### src/rtl/rob_pkg.sv
// Shared types and helpers for the rob_multi reorder buffer.
// Optional macros: FIFO_DATA_WIDTH and AXI_ID_WIDTH set the default widths.
`ifndef FIFO_DATA_WIDTH
`define FIFO_DATA_WIDTH 32
`endif
`ifndef AXI_ID_WIDTH
`define AXI_ID_WIDTH 4
`endif

package rob_pkg;

    localparam int ROB_DEPTH   = 8;
    localparam int SLOT_IDX_W  = $clog2(ROB_DEPTH);
    localparam int SLOT_DATA_W = `FIFO_DATA_WIDTH;

    typedef enum logic {
        S_IDLE  = 1'b0,
        S_VALID = 1'b1
    } out_state_t;

    typedef struct packed {
        logic                   vld;
        logic [SLOT_DATA_W-1:0] data;
    } slot_t;

    // Distance of tid ahead of head, modulo 2^id_w.
    function automatic logic [31:0] tid_dist(
        input logic [31:0] tid,
        input logic [31:0] head,
        input int unsigned id_w
    );
        logic [31:0] mask;
        mask = (id_w >= 32) ? '1 : ((32'd1 << id_w) - 32'd1);
        return (tid - head) & mask;
    endfunction

endpackage

### src/rtl/rob_slot_array.sv
// Tid-indexed slot storage for rob_multi.
// Ports: NUM_SRC write ports (wr_en/wr_idx/wr_data), one read port
// (rd_idx -> rd_data), one clear port (clr_en/clr_idx), vld bitmap out.
module rob_slot_array
    import rob_pkg::*;
#(
    parameter int DEPTH      = 8,
    parameter int DATA_WIDTH = 32,
    parameter int NUM_SRC    = 2,
    parameter int IDX_W      = 3
) (
    input  logic                          clk,
    input  logic                          rst,
    input  logic [NUM_SRC-1:0]            wr_en,
    input  logic [NUM_SRC*IDX_W-1:0]      wr_idx,
    input  logic [NUM_SRC*DATA_WIDTH-1:0] wr_data,
    input  logic                          clr_en,
    input  logic [IDX_W-1:0]              clr_idx,
    input  logic [IDX_W-1:0]              rd_idx,
    output logic [DEPTH-1:0]              vld,
    output logic [DATA_WIDTH-1:0]         rd_data
);

    typedef struct packed {
        logic                  vld;
        logic [DATA_WIDTH-1:0] data;
    } entry_t;

    entry_t mem [DEPTH];

    // Writers always target distinct empty slots and the clear port
    // always targets a full one, so no two updates hit the same entry.
    always_ff @(posedge clk or posedge rst) begin
        if (rst) begin
            for (int i = 0; i < DEPTH; i++) begin
                mem[i] <= '0;
            end
        end else begin
            if (clr_en) begin
                mem[clr_idx].vld <= 1'b0;
            end
            for (int s = 0; s < NUM_SRC; s++) begin
                if (wr_en[s]) begin
                    mem[wr_idx[s*IDX_W +: IDX_W]].vld  <= 1'b1;
                    mem[wr_idx[s*IDX_W +: IDX_W]].data <=
                        wr_data[s*DATA_WIDTH +: DATA_WIDTH];
                end
            end
        end
    end

    always_comb begin
        vld = '0;
        for (int i = 0; i < DEPTH; i++) begin
            vld[i] = mem[i].vld;
        end
    end

    assign rd_data = mem[rd_idx].data;

endmodule

### src/rtl/rob_multi.sv
// In-order reorder buffer merging NUM_SRC out-of-order response streams.
// Ports: src_valid_i/src_ready_o/src_tid_i/src_data_i per source (packed,
// source 0 in LSBs and highest priority); valid_o/ready_i/rid_o/rdata_o
// in-order output; count_o = occupied slots. Macro: ROB_BYPASS_EN.
module rob_multi
    import rob_pkg::*;
#(
    parameter int DATA_WIDTH = `FIFO_DATA_WIDTH,
    parameter int ID_WIDTH   = `AXI_ID_WIDTH,
    parameter int DEPTH      = 8,
    parameter int NUM_SRC    = 2
) (
    input  logic                          clk,
    input  logic                          rst,
    input  logic [NUM_SRC-1:0]            src_valid_i,
    output logic [NUM_SRC-1:0]            src_ready_o,
    input  logic [NUM_SRC*ID_WIDTH-1:0]   src_tid_i,
    input  logic [NUM_SRC*DATA_WIDTH-1:0] src_data_i,
    output logic                          valid_o,
    input  logic                          ready_i,
    output logic [ID_WIDTH-1:0]           rid_o,
    output logic [DATA_WIDTH-1:0]         rdata_o,
    output logic [$clog2(DEPTH):0]        count_o
);

    localparam int IDX_W = $clog2(DEPTH);
    localparam int CW    = IDX_W + 1;

    logic [ID_WIDTH-1:0]    head;
    logic [IDX_W-1:0]       head_idx;
    logic [DEPTH-1:0]       slot_vld;
    logic [DATA_WIDTH-1:0]  head_data;

    out_state_t             state;
    out_state_t             state_nx;
    logic                   out_vld;
    logic [ID_WIDTH-1:0]    rid_q;
    logic [DATA_WIDTH-1:0]  rdata_q;
    logic [CW-1:0]          count_q;

    logic [ID_WIDTH-1:0]    tid_a [NUM_SRC];
    logic [IDX_W-1:0]       idx_a [NUM_SRC];
    logic [NUM_SRC*IDX_W-1:0] src_idx;
    logic [NUM_SRC-1:0]     win_ok;
    logic [NUM_SRC-1:0]     src_rdy;
    logic [NUM_SRC-1:0]     acc;
    logic [NUM_SRC-1:0]     byp_vec;
    logic [NUM_SRC-1:0]     slot_we;

    logic                   out_free;
    logic                   load;
    logic                   bypass;
    logic                   take;
    logic [DATA_WIDTH-1:0]  take_data;
    logic [CW-1:0]          n_wr;

    assign head_idx = head[IDX_W-1:0];

    for (genvar g = 0; g < NUM_SRC; g++) begin : g_src
        assign tid_a[g] = src_tid_i[g*ID_WIDTH +: ID_WIDTH];
        assign idx_a[g] = tid_a[g][IDX_W-1:0];
        assign src_idx[g*IDX_W +: IDX_W] = idx_a[g];
        assign win_ok[g] =
            tid_dist(32'(tid_a[g]), 32'(head), ID_WIDTH) < 32'(DEPTH);
    end

    // A lower source only blocks when its tid is in the window: two
    // distinct in-window tids never share an index, and an out-of-window
    // (stalled) source must not starve a higher-index one.
    always_comb begin
        src_rdy = '0;
        for (int s = 0; s < NUM_SRC; s++) begin
            src_rdy[s] = !rst && win_ok[s] && !slot_vld[idx_a[s]];
            for (int j = 0; j < s; j++) begin
                if (win_ok[j] && (idx_a[j] == idx_a[s])) begin
                    src_rdy[s] = 1'b0;
                end
            end
        end
    end

    assign acc      = src_valid_i & src_rdy;
    assign out_free = !out_vld || ready_i;
    assign load     = slot_vld[head_idx] && out_free;

`ifdef ROB_BYPASS_EN
    always_comb begin
        byp_vec = '0;
        for (int s = 0; s < NUM_SRC; s++) begin
            byp_vec[s] = acc[s] && (tid_a[s] == head)
                      && !slot_vld[head_idx] && out_free;
        end
    end

    always_comb begin
        take_data = head_data;
        if (!load) begin
            for (int s = 0; s < NUM_SRC; s++) begin
                if (byp_vec[s]) begin
                    take_data = src_data_i[s*DATA_WIDTH +: DATA_WIDTH];
                end
            end
        end
    end
`else
    assign byp_vec   = '0;
    assign take_data = head_data;
`endif

    assign bypass  = |byp_vec;
    assign take    = load || bypass;
    assign slot_we = acc & ~byp_vec;

    always_comb begin
        n_wr = '0;
        for (int s = 0; s < NUM_SRC; s++) begin
            n_wr = n_wr + CW'(slot_we[s]);
        end
    end

    rob_slot_array #(
        .DEPTH      (DEPTH),
        .DATA_WIDTH (DATA_WIDTH),
        .NUM_SRC    (NUM_SRC),
        .IDX_W      (IDX_W)
    ) u_slots (
        .clk     (clk),
        .rst     (rst),
        .wr_en   (slot_we),
        .wr_idx  (src_idx),
        .wr_data (src_data_i),
        .clr_en  (load),
        .clr_idx (head_idx),
        .rd_idx  (head_idx),
        .vld     (slot_vld),
        .rd_data (head_data)
    );

    always_comb begin
        state_nx = state;
        out_vld  = 1'b0;
        unique case (state)
            S_IDLE: begin
                if (take) state_nx = S_VALID;
            end
            S_VALID: begin
                out_vld = 1'b1;
                if (ready_i && !take) state_nx = S_IDLE;
            end
            default: state_nx = S_IDLE;
        endcase
    end

    always_ff @(posedge clk or posedge rst) begin
        if (rst) begin
            state   <= S_IDLE;
            head    <= '0;
            rid_q   <= '0;
            rdata_q <= '0;
            count_q <= '0;
        end else begin
            state   <= state_nx;
            count_q <= count_q + n_wr - CW'(load);
            if (take) begin
                head    <= head + 1'b1;
                rid_q   <= head;
                rdata_q <= take_data;
            end
        end
    end

    assign src_ready_o = src_rdy;
    assign valid_o     = out_vld;
    assign rid_o       = rid_q;
    assign rdata_o     = rdata_q;
    assign count_o     = count_q;

endmodule

### config.mk
export PLATFORM = asap7
export DESIGN_NAME = rob_multi
export DESIGN_NICKNAME = d
export VERILOG_FILES = /design/src/rtl/rob_pkg.sv /design/src/rtl/rob_slot_array.sv /design/src/rtl/rob_multi.sv
export SDC_FILE = /design/constraint.sdc
export NUM_CORES = 1
export LEC_CHECK = 0
export ABC_AREA = 1
export BUFFER_PORTS_ARGS = -buffer_cell BUFx2_ASAP7_75t_R
export CORE_MARGIN = 1
export CORE_UTILIZATION = 45
export CORNER = WC
export DETAILED_ROUTE_END_ITERATION = 12
export GPL_ROUTABILITY_DRIVEN = 1
export PLACE_DENSITY = 0.6
export SLEW_MARGIN = 10
export SYNTH_ARGS = -nofsm -noshare
export SYNTH_HDL_FRONTEND = slang
export SYNTH_SLANG_ARGS = --single-unit
### constraint.sdc
# times in ps, capacitances in fF
create_clock -name clk -period 2450 [get_ports clk]
set_clock_uncertainty 20 [all_clocks]
set_input_delay 122.5 -clock clk [delete_from_list [all_inputs] [get_ports clk]]
set_output_delay 122.5 -clock clk [all_outputs]
set_load 1 [all_outputs]
### Word level (Yosys, flattened, before mapping)

Cells that the tools add are included.

| operators by class | value |
|---|---|
| add/subtract/negate cells | 6 |
| magnitude comparators | 11 |
| eq/ne operators | 1 |
| multiplexer cells | 32 |
| bitwise operators | 5 |
| reduce and logical (&&, ||, !) cells | 16 |

Operators by type and width:

| operator | count |
|---|---|
| $bwmux W264 | 5 |
| $mux W264 | 3 |
| $demux W33 S3 | 5 |
| $mux W32 | 4 |
| $bmux W33 S3 | 1 |
| $mux W33 | 3 |
| $ge A4 B4 Y1 const B | 3 |
| $lt A3 B4 Y1 const B | 3 |
| $lt A4 B1 Y1 const B | 3 |
| $not A3 Y4 | 3 |
| $logic_and A1 B1 Y1 | 10 |
| $bmux W1 S3 | 3 |
| $lt A4 B4 Y1 const B | 2 |
| $sub A4 B4 Y4 | 2 |
| $mux W1 | 7 |
| $logic_not A1 Y1 | 5 |
| $add A4 B1 Y4 const B | 1 |
| $add A4 B2 Y4 | 1 |
| $sub A4 B1 Y4 | 1 |
| $eq A3 B3 Y1 | 1 |
| $add A1 B1 Y2 | 1 |
| $and A2 B2 Y2 | 1 |
| $pmux W1 S2 | 1 |
| $logic_or A1 B1 Y1 | 1 |
| $not A1 Y1 | 1 |

| storage, ports and cells | value |
|---|---|
| register bits after elaboration | 309 |

### Logic depth before layout (Yosys ltp)

Gate-level depths: netlist of run 1.

| logic depth | value |
|---|---|
| word-level depth | 13 |
| mapped depth | 16 |
| depth with buffers taken out | 15 |

### Modules after synthesis

A second synthesis of run 1 with hierarchy kept.

| unflattened totals | value |
|---|---|
| cell total of the unflattened synthesis | 2830 |
| area, all modules | 371.513 um^2 |

Modules (own cells, without submodules):

| module | times used | cells an instance | area each (um^2) | sequential area each (um^2) |
|---|---|---|---|---|
| rob_slot_array | 1 | 2526 | 330.295 | 100.077 |
| rob_multi | 1 | 304 | 41.218 | 17.059 |

### Worst setup path after synthesis of run 1

Ideal clock, no wire load.

| timing path | value |
|---|---|
| path kind | input port to flip-flop |
| from | in rst |
| to | reg count_q[1] (netlist: count_o[1]) |
| arrival | 2299.6 ps |
| required time | 2393.2 ps |
| setup slack | 93.6 ps |
| stages | 9 |
| buffers on the path | 1 |
| cell sequence | INVx1 -> OAI21x1 -> NOR3x2 -> BUFx3 -> NAND2x1 -> NAND3x1 -> AOI21x1 -> FAx1 -> INVx1 |

| on the way | value |
|---|---|
| word-level cells in the longest chain between the ends | 8 |

Ends and longest elaborated chain:

| item | RTL line | RTL |
|---|---|---|
| start, declared | rob_multi.sv:14 | `input logic rst,` |
| $logic_not A1 Y1 (no line) * | n/a |  |
| $logic_and A1 B1 Y1 (2 in series) | rob_multi.sv:73 | `src_rdy[s] = !rst && win_ok[s] && !slot_vld[idx_a[s]];` |
| $mux W1 | rob_multi.sv:75 | `if (win_ok[j] && (idx_a[j] == idx_a[s])) begin` |
| $and A2 B2 Y2 * | rob_multi.sv:82 | `assign acc = src_valid_i & src_rdy;` |
| $add A1 B1 Y2 * | rob_multi.sv:117 | `n_wr = n_wr + CW'(slot_we[s]);` |
| $add A4 B2 Y4 * | rob_multi.sv:163 | `count_q <= count_q + n_wr - CW'(load);` |
| $sub A4 B1 Y4 * | rob_multi.sv:163 |  |
| end signal, assigned | rob_multi.sv:163 |  |
| end, declared | rob_multi.sv:39 | `logic [CW-1:0] count_q;` |

Mark *: on every way between the ends. The rest lies on a longest branch, timed or not.
A chain may end at the register's enable or synchronous reset.

### Final worst setup path of run 1

| timing path | value |
|---|---|
| from | reg head[1] |
| to | reg u_slots.mem[72] (netlist bit) |

| on the way | value |
|---|---|
| word-level cells in the longest chain between the ends | 10 |

Ends and longest elaborated chain:

| item | RTL line | RTL |
|---|---|---|
| start, declared | rob_multi.sv:29 | `logic [ID_WIDTH-1:0] head;` |
| start signal, assigned | rob_multi.sv:165 | `head <= head + 1'b1;` |
| parallel branches: the longest is 9 deep, another holds $sub A4 B4 Y4 | n/a |  |
| $mux W264 * | rob_slot_array.sv:43 | `if (wr_en[s]) begin` |
| end, declared | rob_slot_array.sv:29 | `entry_t mem [DEPTH];` |

Mark *: on every way between the ends. The select of a mux whose other input is x is not followed.

==> flow_summary.ini, run 1 <==
[power]
power_frac_seq = 0.359
clkPwrFrac = 0.161
ir_worst_vdd_mv = 0.634
p_total_mw = 0.568
pwr_density_cell_nw_per_um2 = 2050
internal-power_mw = 0.362
power_frac_comb = 0.480
swShare = 0.359
p_switching_mw = 0.204
power.leakage_nw = 2470

[finish]
fin_util = 0.500
fin_cells = 2301
num-fill-cells = 2939
area_growth_pct = 10.7
drive_gt1_frac = 0.207
n_antenna_cell = 0
fin_nets = 2193

[detailed_routing]
firstDrtPassIters = 5
drtIter0Drc = 781
routed-wl-m4_mm = 1.09
route.detailed.drc = 0
routedWlPerCell_um = 3.04
wl_mm = 6.99
viasPerCell = 8.74
m3_length_mm = 3.36
drt-m2-wl_mm = 2.38
ant_nets = 0
dr_total_vias = 20100

[worst_setup_path]
required_ps = 2543
end_kind = register
arrival_ps = 1103
crit_chain = BUFx5, NOR2x1, NOR2x1, OAI21x1, NOR2x1, OAI21x1, NOR3x2, AND4x2, NOR2x1, BUFx2, AO221x1
cp_common_cell = NOR2x1
worstPathMaxFanout = 75
ff2ff_path_depth = 11
start_kind = register
cp_slowest_cell = AND4x2
crit_buf_inv = 2
crit_cells = 11
critPathMaxStageDelay_ps = 172
critPathKind = reg2reg
critical_path.top_delay_family = simple AND/OR/NAND/NOR gates

[floorplanning]
fp.dieArea_um2 = 654
num_rows = 87
core_area_um2 = 553
dieWidth_um = 25.6
ios = 120
die_h_um = 25.6
initial_core_util = 0.452

[min_path]
min_path_type = in2async

[clocking]
cts_setup_buffers = 0
cts_tree = done
numCtsBuffers = 20
cts_max_path_buffers = 3
hold_buffers = 1
htreeDepth = 1
postCtsResizedCells = 0
clk_pin_slew_ps = 22
cts-root-buf = BUFx8
insertion_delay_ps = 132
cts.sinks = 309

[grt]
grt_start_max_net_pins = 92
grt_pass1_vias = 17500
grt_pass1_wl_mm = 10.3
grtUsageTotal = 0.126
overflow = 0

[synthesis]
ys_warn_count = 1
synthCells = 1782
ys_types = 38
ys_seq_area_frac = 0.468
yosys-top-cells-area = DFFASRHQNx1, AO32x1, AO21x1
synth_top_area_cell = DFFASRHQNx1
yosysTopAreaCellShare = 0.468
synth_seq_cells = 309
synthesis.area_um2 = 250
synth.avg_cell_area_um2 = 0.140

[timing]
finalSetupViolCount = 0
period_needed_ps = 1010
fmax_mhz = 990
slew_headroom = 0.145
fin_crit_sh = 0.412
hold_viol_final = 0
slew_viol_final = 0
fin_setup_tns_ps = 0
rsz0062_at_grt = false
tightest_slew_ps = 273

[flow_run]
drv_cap = 0

[placed_design]
hpwl_mm = 4.08
port-buffer-count = 119
placed_cells = 2264
gp_congestion = 0.566

[run_status]
outcome = finished, final reports clean
[cell families (layout without fill, tap and decap cells)]
| kind of cell | after synthesis | in the layout | share of synthesized area |
|---|---|---|---|
| DFF | 309 | 309 | 0.468 |
| adders and majority gates | 1 | 1 | 0.000816 |
| other | 1 | 309 | 0.000175 |
| buffers and inverters | 492 | 529 | 0.108 |
| and+or+nand+nor | 182 | 182 | 0.0705 |
| xor gates and xnor gates | 13 | 13 | 0.00834 |
| AOI/OAI and AO/OA | 784 | 784 | 0.343 |
[cell usage in the layout, fill, tap and decap left out, drive strengths merged]
cell	n
NAND2	31
NAND3	5
AO21	262
OA22	32
AO22	2
TIEHI	309
AOI21	12
AOI211	1
INV	340
OA211	1
OAI21	19
OAI22	1
OR3	3
AO221	101
NOR3	5
AND3	8
BUF	189
DFFASRHQN	309
NOR2	79
AO32	219
OA21	133
AND4	8
FA	1
XNOR2	5
AND2	43
XOR2	8
AOI22	1
[synth_stat cells (all sizes together)]
cell       number
AND2           43
AND3            8
AND4            8
AO21          262
AO22            2
AO221         101
AO32          219
AOI21          12
AOI211          1
AOI22           1
BUF           157
DFFASRHQN     309
FA              1
INV           335
NAND2          31
NAND3           5
NOR2           79
NOR3            5
OA21          133
OA211           1
OA22           32
OAI21          19
OAI22           1
OR3             3
TIEHI           1
XNOR2           5
XOR2            8
[metal layers]
layer,vias up,share of wire,track usage
M3,1976,0.48,0.255
M7,-,0.00014,0.000172
M2,11200,0.34,0.311
M6,2,0.00057,0.00116
M4,162,0.16,0.0318
M1,6715,-,-
M5,4,0.021,0.0174
[layout make-up]
| class | count | area [µm²] | share of cell area |
|---|---|---|---|
| flip-flops and latches | 309 | 117 | 0.423 |
| inverters | 335 | 14.9 | 0.0538 |
| multi-input cells | 980 | 106 | 0.382 |
| clock buffers | 29 | 7.22 | 0.0261 |
| clock inverters | 5 | 0.467 | 0.00169 |
| repair buffers | 160 | 12.6 | 0.0455 |
| tie cells | 309 | 13.5 | 0.0488 |
| well taps | 174 | 5.07 | 0.0183 |
[flip-flops by register name, summed over array words and instances (netlist names)]
name	cells
u_slots.vld	8
head	4
state	1
rdata_o	32
count_o	4
rid_o	4
u_slots.mem	256
[final timing paths]
check                           slack [ps]                 start                          to
worst max-delay path                  1440   head[1]$_DFFE_PP0P_   u_slots.mem[72]$_DFF_PP0_
worst min-delay path                    18                   rst   u_slots.mem[80]$_DFF_PP0_
worst max register to register        1440   head[1]$_DFFE_PP0P_   u_slots.mem[72]$_DFF_PP0_
worst min register to register          82  rid_o[2]$_DFFE_PP0P_        rid_o[2]$_DFFE_PP0P_
max in group asynchronous             2053                   rst  u_slots.mem[130]$_DFF_PP0_
min in group clk                        28        src_data_i[51]   u_slots.mem[19]$_DFF_PP0_
[per-stage QoR]
step / worst slack (ps) / hold slack, ps / instance area (µm²)
after floorplan: 93.6 / 77.2 / 264
after global placement: 1362 / 81.0 / 268
after detailed placement: 1355 / 81.2 / 268
after CTS: 1463 / 18.9 / 276
after global routing: 1418 / 16.8 / 277
final: 1440 / 17.8 / 277
[worst register-to-register path: cells and delay by family, from the launching register on]
kind	cells	stage delay (ps)
AO/OA/AOI/OAI	3	126
buffers and inverters	2	238
flip-flops	1	87
AND/OR/NAND/NOR	6	521
[power by group through the flow]
stage               Sequential [mW]  Clock, mW  Combinational [mW]
floorplan                     0.206          0               0.229
global placement              0.206          0               0.268
detailed placement            0.206          0               0.269
CTS                           0.204     0.0921               0.271
global route                  0.207     0.0956               0.286
finish                        0.204     0.0916               0.273
Note: power is estimated with default switching activity, not from simulation.
==> inputs of run 2 (changes only) <==
==> constraint.sdc (replaced) <==
# times in ps, capacitances in fF
create_clock -name clk -period 988 [get_ports clk]
set_clock_uncertainty 20 [all_clocks]
set_input_delay 49.4 -clock clk [delete_from_list [all_inputs] [get_ports clk]]
set_output_delay 49.4 -clock clk [all_outputs]
set_load 1 [all_outputs]
==> run 2 against run 1 <==
Net effect:
- count of clock-buffer cells in the layout increased by 2
- final cell count increased by 9.1%
- worst hold slack got worse by 13 ps
- sequential share of layout area decreased by 2.3 points
- sequential power increased by 150%
- critical endpoint is now u_slots.mem[71]$_DFF_PP0_
- via count increased by 6.0%
- register-to-register slack got worse by 1300 ps
- first-iteration DRC count decreased by 0.26%
- cell area increased by 5.7%
- wire length increased by 7.1%
- worst setup slack got worse by 1300 ps
- die area unchanged
==> flow_summary.ini, run 2 (synthesis results as in run 1) <==
[grt]
grt_pass1_vias = 18700
grt_pass1_wl_mm = 11.0
overflow = 0
grt.busiest_layer = M2
grt_use_m4 = 0.0306
grt_start_max_net_pins = 92
grt_util_m3 = 0.277
grtUsageTotal = 0.136
grt_use_m2 = 0.338

[timing]
rsz0062_at_grt = false
timing.hold.ws_ps = 5.25
period_needed_ps = 857
setup_slack_ps = 131
tightest_slew_ps = 265
fin_crit_sh = 0.867
fin_setup_tns_ps = 0
slew_viol_final = 0
finalSetupViolCount = 0
slew_headroom = 0.170
fmax_mhz = 1170
hold_viol_final = 0

[floorplanning]
num_rows = 87
dieWidth_um = 25.6
initial_core_util = 0.452
fp.dieArea_um2 = 654
ios = 120
die_h_um = 25.6
core_area_um2 = 553

[power]
pwr_density_cell_nw_per_um2 = 4950
p_switching_mw = 0.517
swShare = 0.357
power_frac_seq = 0.352
ir_worst_vdd_mv = 2.39
p_total_mw = 1.45
power.leakage_nw = 2720
clkPwrFrac = 0.168
internal-power_mw = 0.929
power_frac_comb = 0.480

[worst_setup_path]
crit_chain = NOR2x1, NOR2x1, OAI21x1, NOR2x1, OAI21x1, NOR3x2, AND4x2, NOR2x1, BUFx3, AO221x1, BUFx2
critical_path.top_delay_family = simple AND/OR/NAND/NOR gates
critPathMaxStageDelay_ps = 162
arrival_ps = 952
critPathKind = reg2reg
crit_buf_inv = 2
required_ps = 1083
cp_common_cell = NOR2x1
worstPathMaxFanout = 24
start_kind = register
end_kind = register
cp_slowest_cell = DFFASRHQNx1

[clocking]
cts_max_path_buffers = 3
cts.sinks = 309
postCtsResizedCells = 0
numCtsBuffers = 20
hold_buffers = 197
insertion_delay_ps = 130
clk_pin_slew_ps = 23
htreeDepth = 1
cts_tree = done
cts-root-buf = BUFx8
cts_setup_buffers = 0

[detailed_routing]
route.detailed.drc = 0
routed-wl-m4_mm = 1.22
routedWlPerCell_um = 2.98
dr_total_vias = 21300
viasPerCell = 8.49
wl_mm = 7.49
drt-m2-wl_mm = 2.51
m3_length_mm = 3.62
ant_nets = 0
firstDrtPassIters = 5
drtIter0Drc = 779

[placed_design]
pre_cts_ws_ps = 188
hpwl_mm = 4.07
port-buffer-count = 119
gp_congestion = 0.573
placed_cells = 2273

[finish]
drive_gt1_frac = 0.278
area_growth_pct = 17.0
layout_commonest_cell = BUFx2
final_cell_mix = BUFx2, INVx1, DFFASRHQNx1, TIEHIx1, AO21x1
num-fill-cells = 3102
fin_cells = 2510
fin_nets = 2400
n_antenna_cell = 0
largest-register = u_slots.mem
largest_reg_flops = 256

[min_path]
min_path_type = in2reg

[run_status]
outcome = finished, final reports clean

[flow_run]
drv_cap = 0
run 2: final timing paths:
| path | start | to | slack, ps | cells past startpoint |
|---|---|---|---|---|
| worst max-delay path | head[1]$_DFFE_PP0P_ | u_slots.mem[71]$_DFF_PP0_ | 131 | 11 |
| worst min-delay path | src_data_i[62] | u_slots.mem[228]$_DFF_PP0_ | 5 | 4 |
| worst max register to register | head[1]$_DFFE_PP0P_ | u_slots.mem[71]$_DFF_PP0_ | 131 | 11 |
| worst min register to register | u_slots.mem[45]$_DFF_PP0_ | u_slots.mem[45]$_DFF_PP0_ | 82 | 2 |
| max in group asynchronous | rst | u_slots.mem[239]$_DFF_PP0_ | 639 | 6 |
| min in group asynchronous | rst | u_slots.mem[112]$_DFF_PP0_ | 42 | 5 |
run 2: cell type report:
cell class              instances  area [µm²]  area share
multi-input cells             980         106       0.362
clock inverters                 5       0.423     0.00145
inverters                     335        15.0      0.0514
clock buffers                  31        8.09      0.0277
repair buffers                367        27.4      0.0937
tie cells                     309        13.5      0.0462
flip-flops and latches        309         117       0.400
well taps                     174        5.07      0.0173
run 2: routing by layer:
metal | vias up | part of all wire
M7 | - | 0
M4 | 170 | 0.16
M1 | 7131 | -
M3 | 2185 | 0.48
M5 | 0 | 0.019
M6 | 0 | 0
M2 | 11800 | 0.33
run 2: metrics by stage:
| stage | util | area [µm²] |
|---|---|---|
| 2_1_floorplan | - | 264 |
| 3_3_place_gp | 0.487 | 269 |
| 3_5_place_dp | 0.487 | 269 |
| 4_1_cts | 0.528 | 292 |
| 5_1_grt | 0.529 | 292 |
| 6_report | 0.529 | 292 |
run 2: worst register-to-register path: stages, from the launching register on:
cell and delay, ps:
DFFASRHQNx1 162, NOR2x1 53, NOR2x1 25, OAI21x1 19
NOR2x1 28, OAI21x1 32, NOR3x2 56, AND4x2 139
NOR2x1 111, BUFx3 93, AO221x1 72, BUFx2 31
run 2: power by group through the flow:
stage               clock, mW  combinational [mW]  sequential (mW)
finish                  0.243               0.695            0.509
global route            0.253               0.727            0.515
CTS                     0.244               0.689            0.509
detailed placement          0               0.663            0.515
global placement            0               0.659            0.514
floorplan                   0               0.566            0.506
==> inputs of run 3 (changes only) <==
--- a/config.mk
+++ b/config.mk
@@ -5,7 +5,6 @@
 export SDC_FILE = /design/constraint.sdc
 export NUM_CORES = 1
 export LEC_CHECK = 0
-export ABC_AREA = 1
 export BUFFER_PORTS_ARGS = -buffer_cell BUFx2_ASAP7_75t_R
 export CORE_MARGIN = 1
 export CORE_UTILIZATION = 45
==> run 3 against run 2 <==
Net effect:
- maximum frequency increased by 6.2%
- largest power group unchanged
- critical path depth down 3
- final cell count rose by 2.6%
- worst setup slack improved by 50 ps
==> flow_summary.ini, run 3 <==
[grt]
grt_pass1_vias = 18400
grtUsageTotal = 0.130
grt_start_max_net_pins = 100
grt_pass1_wl_mm = 11.1
overflow = 0

[synthesis]
synth_seq_cells = 309
synth_top_area_cell = DFFASRHQNx1
ys_warn_count = 1
async_flop_share = 1.00
yosysTopAreaCellShare = 0.445
ys_seq_area_frac = 0.445
synth_ff_type = DFFASRHQNx1
synthCells = 1845
synth.avg_cell_area_um2 = 0.143
yosys-top-cells-area = DFFASRHQNx1, AO221x1, NOR2x1
ys_types = 38
synth_common_cells = DFFASRHQNx1, NOR2x1, INVx1, NAND2x1, AO221x1
yosysMostFrequentCell = DFFASRHQNx1
synthesis.area_um2 = 263

[timing]
finalSetupViolCount = 0
rsz0062_at_grt = false
period_needed_ps = 807
fmax_mhz = 1240
setup_slack_ps = 181
timing.hold.ws_ps = 5.49
slew_viol_final = 0
hold_viol_final = 0
tightest_slew_ps = 267
fin_crit_sh = 0.817
fin_setup_tns_ps = 0
slew_headroom = 0.166

[clocking]
cts-root-buf = BUFx8
cts_max_path_buffers = 3
clk_pin_slew_ps = 23
cts.sinks = 309
numCtsBuffers = 20
insertion_delay_ps = 130
htreeDepth = 1
cts_tree = done
cts_setup_buffers = 0

[power]
power.leakage_nw = 2680
ir_worst_vdd_mv = 2.21
pwr_density_cell_nw_per_um2 = 5600

[detailed_routing]
dr_total_vias = 21100
routedWlPerCell_um = 2.94
ant_nets = 0
viasPerCell = 8.19
firstDrtPassIters = 4
route.detailed.drc = 0
wl_mm = 7.57
drtIter0Drc = 729

[placed_design]
port-buffer-count = 119
pre_cts_ws_ps = 190
gp_congestion = 0.568
hpwl_mm = 4.02

[worst_setup_path]
worstPathMaxFanout = 78
start_kind = register
critPathKind = reg2reg
end_kind = register
required_ps = 1066
arrival_ps = 884

[finish]
n_antenna_cell = 0
num-fill-cells = 3063
fin_nets = 2461
layout_commonest_cell = BUFx2
largest-register = u_slots.mem
drive_gt1_frac = 0.316
area_growth_pct = 15.3
largest_reg_flops = 256
final_cell_mix = BUFx2, DFFASRHQNx1, TIEHIx1, NOR2x1, INVx1

[floorplanning]
die_h_um = 26.2
ios = 120
dieWidth_um = 26.2
core_area_um2 = 580
initial_core_util = 0.454
fp.dieArea_um2 = 686
num_rows = 89

[min_path]
min_path_type = in2reg

[run_status]
outcome = finished, final reports clean

[flow_run]
drv_cap = 0
run 3: logic make-up after synthesis:
logic type	synth area share
flip-flops	0.445
AND/OR/NAND/NOR	0.208
AO/OA/AOI/OAI	0.249
adder cells (fa/ha/maj)	0.00127
XOR/XNOR	0.00974
other	0.000166
buffers and inverters	0.0871
run 3: timing repair:
| action | CTS | global route |
|---|---|---|
| hold endpoints to repair | 339 | 13 |
| gates resized for setup | 0 | 0 |
| hold buffers | 193 | 8 |
| endpoints found under the setup margin | 0 | 0 |
run 3: layout make-up:
type	count	area, µm²	share of cell area
clock inverters	4	0.321	0.00106
multi-input cells	1190	123	0.406
inverters	192	8.51	0.0280
repair buffers	361	27.7	0.0911
tie cells	309	13.5	0.0445
clock buffers	32	8.00	0.0264
flip-flops and latches	309	117	0.386
well taps	178	5.19	0.0171
run 3: per-layer routing:
layer	share of wire	up-vias	GRT usage	routed length, µm
M7	0	-	0	0
M6	0	0	0	0
M5	0.021	2	0.0180	162
M4	0.13	178	0.0257	1010
M3	0.49	1769	0.267	3670
M2	0.36	12000	0.326	2720
M1	-	7181	-	-
run 3: final timing paths:
path / startpoint / endpoint / depth (start not counted) / slack (ps)
setup / recovery: head[1]$_DFFE_PP0P_ / rid_o[0]$_DFFE_PP0P_ / 8 / 181
hold / removal: src_data_i[52] / u_slots.mem[119]$_DFF_PP0_ / 4 / 5
setup reg to reg: head[1]$_DFFE_PP0P_ / rid_o[0]$_DFFE_PP0P_ / 8 / 181
hold reg to reg: u_slots.mem[44]$_DFF_PP0_ / u_slots.mem[44]$_DFF_PP0_ / 2 / 82
max in group asynchronous: rst / u_slots.mem[170]$_DFF_PP0_ / 5 / 687
min in group asynchronous: rst / count_o[0]$_DFF_PP0_ / 4 / 10
run 3: per-stage QoR:
stage / utilization / total power, mW / cells / cell area, µm²
2_1_floorplan: - / 1.32 / 2153 / 277
3_3_place_gp: 0.482 / 1.42 / 2336 / 280
3_5_place_dp: 0.482 / 1.43 / 2336 / 280
4_1_cts: 0.521 / 1.69 / 2565 / 302
5_1_grt: 0.523 / 1.76 / 2575 / 304
6_report: 0.523 / 1.70 / 2575 / 304
run 3: report_power, final:
part / total, mW / internal [mW] / switching [mW]
Combinational: 0.831 / 0.461 / 0.368
Sequential: 0.631 / 0.524 / 0.106
Clock: 0.240 / 0.133 / 0.107
Total: 1.70 / 1.12 / 0.581
run 3: worst max-delay path, cell delays in order, from the launching register on:
cell and delay (ps):
DFFASRHQNx1 102, BUFx5 120, INVx2 101, NAND2x1 33
AO32x1 49, OA31x2 134, BUFx2 111, OR2x2 52
OA21x2 31
